[config.mk]
export PLATFORM = ihp-sg13g2
export DESIGN_NAME = lru_way_bank_flat
export DESIGN_NICKNAME = d
export VERILOG_FILES = /design/src/rtl/lru_way_bank_if.sv /design/src/rtl/lru_way_bank.sv /design/src/flat_wrapper.sv
export SDC_FILE = /design/constraint.sdc
export NUM_CORES = 2
export LEC_CHECK = 0
export ABC_CLOCK_PERIOD_IN_PS = 6790
export BUFFER_PORTS_ARGS = -buffer_cell sg13g2_buf_2
export CAP_MARGIN = 20
export CORE_ASPECT_RATIO = 0.7
export CORE_MARGIN = 20
export CORE_UTILIZATION = 30
export CTS_CLUSTER_DIAMETER = 100
export CTS_CLUSTER_SIZE = 4
export DETAILED_ROUTE_END_ITERATION = 6
export HOLD_SLACK_MARGIN = 0.08
export PLACE_DENSITY = 0.56
export REMOVE_ABC_BUFFERS = 1
export SLEW_MARGIN = 20
export SYNTH_ARGS = -nofsm -noshare
export SYNTH_HDL_FRONTEND = slang
export SYNTH_MEMORY_MAX_BITS = 65536
export SYNTH_SLANG_ARGS = --single-unit
[constraint.sdc]
create_clock -name clk -period 6.79 [get_ports clk]
set_clock_uncertainty 0.2 [all_clocks]
set_input_delay 0.679 -clock clk [delete_from_list [all_inputs] [get_ports clk]]
set_output_delay 0.679 -clock clk [all_outputs]
set_load 0.005 [all_outputs]
[src/rtl/lru_way_bank_if.sv]
// Request/response bundle between a cache controller and one LRU way bank.
// The controller drives requests through the master modport; the bank answers through slave.
interface lru_way_bank_if #(
  parameter int COUNTER_WIDTH = 8,
  parameter int NUM_SETS      = 16,
  parameter int DATA_WIDTH    = 32,
  parameter int BLOCK_SIZE    = 32,
  parameter int ADDRESS_WIDTH = 32
);
  localparam int INDEX_WIDTH  = $clog2(NUM_SETS);
  localparam int OFFSET_WIDTH = $clog2(BLOCK_SIZE);
  localparam int BE_WIDTH     = DATA_WIDTH / 8;
  localparam int TAG_WIDTH    = ADDRESS_WIDTH - INDEX_WIDTH - OFFSET_WIDTH;

  logic                     req_valid;
  logic [ADDRESS_WIDTH-1:0] req_addr;
  logic                     req_write;
  logic                     req_alloc;
  logic [DATA_WIDTH-1:0]    req_wdata;
  logic [BE_WIDTH-1:0]      req_be;
  logic                     age_upd_valid;
  logic [COUNTER_WIDTH-1:0] age_upd_age;
  logic                     flush;

  logic                     lookup_hit;
  logic [COUNTER_WIDTH-1:0] lookup_age;
  logic                     rd_valid;
  logic                     rd_hit;
  logic                     rd_dirty;
  logic                     rd_expired;
  logic [DATA_WIDTH-1:0]    rd_data;
  logic [TAG_WIDTH-1:0]     rd_tag;
  logic [COUNTER_WIDTH-1:0] rd_age;
  logic                     busy;

  modport master (
    output req_valid, req_addr, req_write, req_alloc, req_wdata, req_be,
    output age_upd_valid, age_upd_age, flush,
    input  lookup_hit, lookup_age, rd_valid, rd_hit, rd_dirty, rd_expired,
    input  rd_data, rd_tag, rd_age, busy
  );

  modport slave (
    input  req_valid, req_addr, req_write, req_alloc, req_wdata, req_be,
    input  age_upd_valid, age_upd_age, flush,
    output lookup_hit, lookup_age, rd_valid, rd_hit, rd_dirty, rd_expired,
    output rd_data, rd_tag, rd_age, busy
  );
endinterface

[src/rtl/lru_way_bank.sv]
// One way of a set-associative cache: tag/data/valid/dirty storage with a per-line
// age counter for LRU replacement, a one-cycle registered response and a set-serial flush.
module lru_way_bank #(
  parameter int COUNTER_WIDTH = 8,
  parameter int NUM_WAYS      = 4,
  parameter int NUM_SETS      = 16,
  parameter int DATA_WIDTH    = 32,
  parameter int BLOCK_SIZE    = 32,
  parameter int ADDRESS_WIDTH = 32
) (
  input logic        clk,
  input logic        rst,
  lru_way_bank_if.slave bus
);
  localparam int INDEX_WIDTH  = $clog2(NUM_SETS);
  localparam int BE_WIDTH     = DATA_WIDTH / 8;
  localparam int OFFSET_WIDTH = $clog2(BLOCK_SIZE);
  localparam int WORDS        = BLOCK_SIZE * 8 / DATA_WIDTH;
  localparam int BYTE_WIDTH   = $clog2(BE_WIDTH);
  localparam int WORD_WIDTH   = OFFSET_WIDTH - BYTE_WIDTH;
  localparam int TAG_WIDTH    = ADDRESS_WIDTH - INDEX_WIDTH - OFFSET_WIDTH;

  localparam logic [COUNTER_WIDTH-1:0] MAX_AGE  = COUNTER_WIDTH'(NUM_WAYS - 1);
  localparam logic [COUNTER_WIDTH-1:0] AGE_SAT  = {COUNTER_WIDTH{1'b1}};
  localparam logic [INDEX_WIDTH-1:0]   LAST_SET = INDEX_WIDTH'(NUM_SETS - 1);

  typedef enum logic [0:0] {
    ST_IDLE  = 1'b0,
    ST_FLUSH = 1'b1
  } state_t;

  state_t                   state_r;
  state_t                   state_next_s;
  logic [INDEX_WIDTH-1:0]   flush_cnt_r;
  logic [INDEX_WIDTH-1:0]   flush_cnt_next_s;
  logic                     flush_clr_s;

  logic [NUM_SETS-1:0]      valid_r;
  logic [NUM_SETS-1:0]      dirty_r;
  logic [COUNTER_WIDTH-1:0] age_r  [NUM_SETS];
  logic [TAG_WIDTH-1:0]     tag_r  [NUM_SETS];
  logic [DATA_WIDTH-1:0]    data_r [NUM_SETS][WORDS];

  logic [TAG_WIDTH-1:0]     req_tag_s;
  logic [INDEX_WIDTH-1:0]   req_set_s;
  logic [WORD_WIDTH-1:0]    req_word_s;

  logic                     line_valid_s;
  logic                     line_dirty_s;
  logic [TAG_WIDTH-1:0]     line_tag_s;
  logic [COUNTER_WIDTH-1:0] line_age_s;
  logic [DATA_WIDTH-1:0]    line_word_s;

  logic                     accept_s;
  logic                     hit_s;
  logic                     expired_s;
  logic [COUNTER_WIDTH-1:0] age_next_s;
  logic [DATA_WIDTH-1:0]    merged_s;
  logic [DATA_WIDTH-1:0]    wr_word_s;
  logic                     data_we_s;
  logic                     tag_we_s;

  logic                     rd_valid_r;
  logic                     rd_hit_r;
  logic                     rd_dirty_r;
  logic                     rd_expired_r;
  logic [DATA_WIDTH-1:0]    rd_data_r;
  logic [TAG_WIDTH-1:0]     rd_tag_r;
  logic [COUNTER_WIDTH-1:0] rd_age_r;

  assign req_tag_s  = bus.req_addr[ADDRESS_WIDTH-1 -: TAG_WIDTH];
  assign req_set_s  = bus.req_addr[OFFSET_WIDTH +: INDEX_WIDTH];
  assign req_word_s = bus.req_addr[OFFSET_WIDTH-1:BYTE_WIDTH];

  assign line_valid_s = valid_r[req_set_s];
  assign line_dirty_s = dirty_r[req_set_s];
  assign line_tag_s   = tag_r[req_set_s];
  assign line_age_s   = age_r[req_set_s];
  assign line_word_s  = data_r[req_set_s][req_word_s];

  // Requests arriving while a flush walks the sets are dropped entirely.
  assign accept_s  = bus.req_valid && (state_r == ST_IDLE);
  assign hit_s     = line_valid_s && (line_tag_s == req_tag_s);
  assign expired_s = !line_valid_s || (line_age_s >= MAX_AGE);
  assign data_we_s = accept_s && (bus.req_alloc || (bus.req_write && hit_s));
  assign tag_we_s  = accept_s && bus.req_alloc;
  assign wr_word_s = bus.req_alloc ? bus.req_wdata : merged_s;

  // Age the line only while it is younger than the accessed way; a touch resets it.
  always_comb begin
    age_next_s = line_age_s;
    if (hit_s || bus.req_alloc) begin
      age_next_s = '0;
    end else if (line_valid_s && (line_age_s < bus.age_upd_age) && (line_age_s != AGE_SAT)) begin
      age_next_s = line_age_s + COUNTER_WIDTH'(1);
    end else begin
      age_next_s = line_age_s;
    end
  end

  // Byte-lane merge of write data into the currently stored word.
  always_comb begin
    merged_s = line_word_s;
    for (int b = 0; b < BE_WIDTH; b++) begin
      if (bus.req_be[b]) begin
        merged_s[b*8 +: 8] = bus.req_wdata[b*8 +: 8];
      end else begin
        merged_s[b*8 +: 8] = line_word_s[b*8 +: 8];
      end
    end
  end

  // Flush sequencer state register.
  always_ff @(posedge clk or posedge rst) begin
    if (rst) begin
      state_r     <= ST_IDLE;
      flush_cnt_r <= '0;
    end else begin
      state_r     <= state_next_s;
      flush_cnt_r <= flush_cnt_next_s;
    end
  end

  // Flush sequencer next state: one set cleared per cycle, lowest index first.
  always_comb begin
    state_next_s     = state_r;
    flush_cnt_next_s = flush_cnt_r;
    flush_clr_s      = 1'b0;
    case (state_r)
      ST_IDLE: begin
        if (bus.flush) begin
          state_next_s     = ST_FLUSH;
          flush_cnt_next_s = '0;
        end else begin
          state_next_s     = ST_IDLE;
          flush_cnt_next_s = flush_cnt_r;
        end
      end
      ST_FLUSH: begin
        flush_clr_s = 1'b1;
        if (flush_cnt_r == LAST_SET) begin
          state_next_s     = ST_IDLE;
          flush_cnt_next_s = '0;
        end else begin
          state_next_s     = ST_FLUSH;
          flush_cnt_next_s = flush_cnt_r + INDEX_WIDTH'(1);
        end
      end
      default: begin
        state_next_s     = ST_IDLE;
        flush_cnt_next_s = '0;
      end
    endcase
  end

  // Line status bits and ages; these are the only per-line fields under reset.
  always_ff @(posedge clk or posedge rst) begin
    if (rst) begin
      valid_r <= '0;
      dirty_r <= '0;
      for (int i = 0; i < NUM_SETS; i++) begin
        age_r[i] <= '0;
      end
    end else begin
      if (flush_clr_s) begin
        valid_r[flush_cnt_r] <= 1'b0;
        dirty_r[flush_cnt_r] <= 1'b0;
      end
      if (accept_s) begin
        if (bus.req_alloc) begin
          valid_r[req_set_s] <= 1'b1;
          dirty_r[req_set_s] <= 1'b0;
        end else if (bus.req_write && hit_s) begin
          dirty_r[req_set_s] <= 1'b1;
        end
        if (bus.age_upd_valid) begin
          age_r[req_set_s] <= age_next_s;
        end
      end
    end
  end

  // Tag and data storage; contents are meaningless until the valid bit is set.
  always_ff @(posedge clk) begin
    if (data_we_s) begin
      data_r[req_set_s][req_word_s] <= wr_word_s;
    end
    if (tag_we_s) begin
      tag_r[req_set_s] <= req_tag_s;
    end
  end

  // Registered response: reports the line as it stood before this request's update.
  always_ff @(posedge clk or posedge rst) begin
    if (rst) begin
      rd_valid_r   <= 1'b0;
      rd_hit_r     <= 1'b0;
      rd_dirty_r   <= 1'b0;
      rd_expired_r <= 1'b0;
      rd_data_r    <= '0;
      rd_tag_r     <= '0;
      rd_age_r     <= '0;
    end else begin
      rd_valid_r <= accept_s;
      if (accept_s) begin
        rd_hit_r     <= hit_s && !bus.req_alloc;
        rd_dirty_r   <= line_dirty_s;
        rd_expired_r <= expired_s;
        rd_data_r    <= line_word_s;
        rd_tag_r     <= line_tag_s;
        rd_age_r     <= line_age_s;
      end
    end
  end

  assign bus.lookup_hit = hit_s;
  assign bus.lookup_age = line_age_s;
  assign bus.rd_valid   = rd_valid_r;
  assign bus.rd_hit     = rd_hit_r;
  assign bus.rd_dirty   = rd_dirty_r;
  assign bus.rd_expired = rd_expired_r;
  assign bus.rd_data    = rd_data_r;
  assign bus.rd_tag     = rd_tag_r;
  assign bus.rd_age     = rd_age_r;
  assign bus.busy       = (state_r == ST_FLUSH);

endmodule

[src/flat_wrapper.sv]
// flat-port wrapper written by rule: the top's interface ports become plain ports
module lru_way_bank_flat 
#(
  parameter int COUNTER_WIDTH = 8,
  parameter int NUM_WAYS      = 4,
  parameter int NUM_SETS      = 16,
  parameter int DATA_WIDTH    = 32,
  parameter int BLOCK_SIZE    = 32,
  parameter int ADDRESS_WIDTH = 32
)
  (clk, rst, bus_req_valid, bus_req_addr, bus_req_write, bus_req_alloc, bus_req_wdata, bus_req_be, bus_age_upd_valid, bus_age_upd_age, bus_flush, bus_lookup_hit, bus_lookup_age, bus_rd_valid, bus_rd_hit, bus_rd_dirty, bus_rd_expired, bus_rd_data, bus_rd_tag, bus_rd_age, bus_busy);
  lru_way_bank_if #(.COUNTER_WIDTH(COUNTER_WIDTH), .NUM_SETS(NUM_SETS), .DATA_WIDTH(DATA_WIDTH), .BLOCK_SIZE(BLOCK_SIZE), .ADDRESS_WIDTH(ADDRESS_WIDTH)) bus_i ();
  input logic clk;
  input logic rst;
  input wire logic [$bits(bus_i.req_valid)-1:0] bus_req_valid;
  input wire logic [$bits(bus_i.req_addr)-1:0] bus_req_addr;
  input wire logic [$bits(bus_i.req_write)-1:0] bus_req_write;
  input wire logic [$bits(bus_i.req_alloc)-1:0] bus_req_alloc;
  input wire logic [$bits(bus_i.req_wdata)-1:0] bus_req_wdata;
  input wire logic [$bits(bus_i.req_be)-1:0] bus_req_be;
  input wire logic [$bits(bus_i.age_upd_valid)-1:0] bus_age_upd_valid;
  input wire logic [$bits(bus_i.age_upd_age)-1:0] bus_age_upd_age;
  input wire logic [$bits(bus_i.flush)-1:0] bus_flush;
  output wire logic [$bits(bus_i.lookup_hit)-1:0] bus_lookup_hit;
  output wire logic [$bits(bus_i.lookup_age)-1:0] bus_lookup_age;
  output wire logic [$bits(bus_i.rd_valid)-1:0] bus_rd_valid;
  output wire logic [$bits(bus_i.rd_hit)-1:0] bus_rd_hit;
  output wire logic [$bits(bus_i.rd_dirty)-1:0] bus_rd_dirty;
  output wire logic [$bits(bus_i.rd_expired)-1:0] bus_rd_expired;
  output wire logic [$bits(bus_i.rd_data)-1:0] bus_rd_data;
  output wire logic [$bits(bus_i.rd_tag)-1:0] bus_rd_tag;
  output wire logic [$bits(bus_i.rd_age)-1:0] bus_rd_age;
  output wire logic [$bits(bus_i.busy)-1:0] bus_busy;
  assign bus_i.req_valid = bus_req_valid;
  assign bus_i.req_addr = bus_req_addr;
  assign bus_i.req_write = bus_req_write;
  assign bus_i.req_alloc = bus_req_alloc;
  assign bus_i.req_wdata = bus_req_wdata;
  assign bus_i.req_be = bus_req_be;
  assign bus_i.age_upd_valid = bus_age_upd_valid;
  assign bus_i.age_upd_age = bus_age_upd_age;
  assign bus_i.flush = bus_flush;
  assign bus_lookup_hit = bus_i.lookup_hit;
  assign bus_lookup_age = bus_i.lookup_age;
  assign bus_rd_valid = bus_i.rd_valid;
  assign bus_rd_hit = bus_i.rd_hit;
  assign bus_rd_dirty = bus_i.rd_dirty;
  assign bus_rd_expired = bus_i.rd_expired;
  assign bus_rd_data = bus_i.rd_data;
  assign bus_rd_tag = bus_i.rd_tag;
  assign bus_rd_age = bus_i.rd_age;
  assign bus_busy = bus_i.busy;
  lru_way_bank #(.COUNTER_WIDTH(COUNTER_WIDTH), .NUM_WAYS(NUM_WAYS), .NUM_SETS(NUM_SETS), .DATA_WIDTH(DATA_WIDTH), .BLOCK_SIZE(BLOCK_SIZE), .ADDRESS_WIDTH(ADDRESS_WIDTH)) u_core (.clk(clk), .rst(rst), .bus(bus_i));
endmodule
==> qor.yml <==
sta:
  slew_headroom_pct: 49.7
  holdWs_ns: 0.0806
  worst_pin_slew_ns: 1.26
  setup_viol: 0
  drv_fanout: 26
  maxSlewViolCount: 0
  rsz0062_at_grt: "no"
  max_freq_mhz: 166
  timing_hold_violations_final: 0
  fin_crit_sh_pct: 88.5
  fin_crit_ns: 6.01
  tns_ns: 0
detailed_routing:
  first_iter_violations: 23000
  drtAntennaViolNets: 0
  first_pass_iters: 7
  wl_per_cell_um: 54.8
  drt_wl_total_um: 1650000
  vias: 226000
  viasPerCell: 7.51
  drc_errors: 0
global_routing:
  antenna_found_initial: 63
  grt_util_all_layers_pct: 12.0
  grt_pass1_vias: 225000
  grt.overflow.total: 0
  grt_first_pass_wirelength_um: 2200000
  grt_max_degree: 17
synth:
  syn_inst: 22300
  synth-xor-area-share_pct: 0.105
  yosys.area.top_type_share_pct: 48.9
  synth-simple-area-share_pct: 4.17
  synth_flop_cell: "dfrbpq_1"
  yosysTopAreaCell: "dfrbpq_1"
  ys_top_cells_by_area: "dfrbpq_1 (49%), a221oi_1 (13%), a21o_1 (11%)"
  synth_mux_area_share_pct: 7.71
  synth_seq_area_share_pct: 48.9
  synth_top_cells_by_count: "dfrbpq_1 (4696), a221oi_1 (4166), a21o_1 (4121)"
  synth_area_per_cell_um2: 21.1
  post-synth-top-count-cell: "dfrbpq_1"
  synth_seq_cells: 4696
  synth_comb_area_leader: "compound AO/OA/AOI/OAI gates"
  synthDistinctLibCells: 37
  syn_area_um2: 471000
  yosysWarnings: 1
  synth_compound_area_share_pct: 28.0
placed_design:
  dp_hpwl_um: 1310000
  port-buffer-count: 157
  place_congestion: 0.609
  placed_cells: 28500
power:
  cellLeakagePower_nw: 66000
  ir_drop_v: 0.00836
  power_density_nw_per_um2: 158
cts:
  cts_hold_buf: 57
  cts_tree: "built"
  cts-root-buf: "buf_16"
  numCtsBuffers: 1453
  htreeDepth: 8
  clockBufferDepth: 5
  path_clk_slew_ns: 0.02
  clk_latency_ns: 0.64
  cts.sink_count: 4696
  ctsResizeCount: 0
  post-cts-setup-buffers: 0
setup_path:
  cp-start-kind: "input port"
  slowest_delay_ns: 1.04
  crit_arrival_ns: 6.31
  crit_fanout: 8
  path_class: "in2reg"
  cp.required_ns: 7.08
  rrSetupSlack_ns: 2.68
  crit_top_cell: "buf_1"
  crit_slowest_cell: "nor2_1"
  end_kind: "register"
  crit_path_cell_trace: "dlygate4sd3_1, buf_2, buf_1, nand2_1, nor2_1, buf_1, a22oi_1, nand4_1, or4_1, nand2_1, buf_8, buf_4, buf_1, a221oi_1, a21o_1"
die:
  dieWidth_um: 1540
  fp-row-count: 276
  core-area_um2: 1560000
  die_y_um: 1090
  ioPinCount: 160
  taps: 0
  start_util_pct: 30.2
  die_area_um2: 1670000
cells_and_area:
  layoutNonFillerInstCount: 30200
  syn_to_final_growth_pct: 20.4
  drive_above_1_share_pct: 7.56
  fin_nets: 30100
job:
  maxCapViolCount: 0
outcome:
  status: "finished with violations"
  violations: "max-fanout violations"
min_path:
  hp-class: "reg2reg"
-- layout make-up --
type,instances,area [um^2]
flip-flops and latches,4696,230000
tie cells,4464,32400
diodes,68,370
repair buffers,5627,44900
inverters,32,176
clock buffers,1557,70600
fillers,95500,995000
clock inverters,6,36.3
multi-input cells,13700,188000
-- worst max-delay path, delay by kind of cell --
| kind | cells | cell delay [ns] |
|---|---|---|
| buffers and inverters | 7 | 1.90 |
| AND/OR/NAND/NOR | 5 | 2.95 |
| AO/OA/AOI/OAI | 3 | 0.70 |
-- per-stage QoR --
stage / setup slack [ns] / power, mW / instance area (um^2) / util, %
6_report: 0.778 / 89.8 / 567000 / 36.3
5_1_grt: 1.21 / 91.1 / 566000 / 36.3
3_3_place_gp: 0.592 / 43.8 / 495000 / 31.7
4_1_cts: 1.44 / 89.3 / 566000 / 36.3
2_1_floorplan: -103.31 / 41.3 / 451000 / -
3_5_place_dp: 0.581 / 43.9 / 495000 / 31.7
-- placed cells by master, fill, tap and decap left out, drive strengths merged, types with 57 or more instances in the layout --
cell type / netlist / routed
a21o: 4121 / 4121
a22oi: 697 / 697
mux2: 504 / 504
buf: 3861 / 7127
nor2: 272 / 272
nand2b: 930 / 930
a21oi: 131 / 131
mux4: 713 / 713
tiehi: 1 / 4464
a221oi: 4166 / 4166
o21ai: 1116 / 1116
nand4: 107 / 107
dfrbpq: 4696 / 4696
nand3: 247 / 247
nor3: 111 / 111
nand2: 426 / 426
dlygate4sd3: 0 / 57
antennanp: 0 / 68
-- power by group --
part	total, mW	internal [mW]	switching, mW
sequential	38.9	38.7	0.287
combinational	4.88	1.61	3.27
clock	45.9	33.1	12.7
-- metal layers --
layer   track usage [%]  wire (um)
Metal2             22.5     641000
Metal3             22.6     836000
Metal4             1.13     106000
Metal5             1.72      68800
-- flip-flops by register name, summed over array words and instances (netlist names) --
name,count
u_core.bus.rd_dirty,1
u_core.bus.busy,1
u_core.flush_cnt_r,4
u_core.bus.rd_hit,1
u_core.tag_r,368
u_core.dirty_r,16
u_core.data_r,4096
u_core.bus.rd_tag,23
u_core.bus.rd_expired,1
u_core.bus.rd_age,8
u_core.valid_r,16
u_core.bus.rd_data,32
u_core.bus.rd_valid,1
u_core.age_r,128
-- final timing paths --
kind	from	to	cells past startpoint
setup / recovery	bus_req_addr[7]	u_core.data_r[0][31]	15
hold / removal	u_core.age_r[80]	u_core.age_r[80]	2
setup reg to reg	u_core.bus.busy	u_core.data_r[13][234]	16
hold reg to reg	u_core.age_r[80]	u_core.age_r[80]	2
max in group asynchronous	rst	u_core.age_r[121]	10
min in group asynchronous	rst	u_core.bus.rd_valid	3
-- kinds of logic (layout without fill, tap and decap cells) --
logic type | count (synthesis) | count (layout)
AOI/OAI and AO/OA | 10200 | 10200
DFF | 4696 | 4696
buffers and inverters | 3893 | 7222
and+or+nand+nor | 2244 | 2244
muxes | 1217 | 1217
xor gates and xnor gates | 34 | 34
other | 1 | 4532
(Power assumes the default switching activity.)
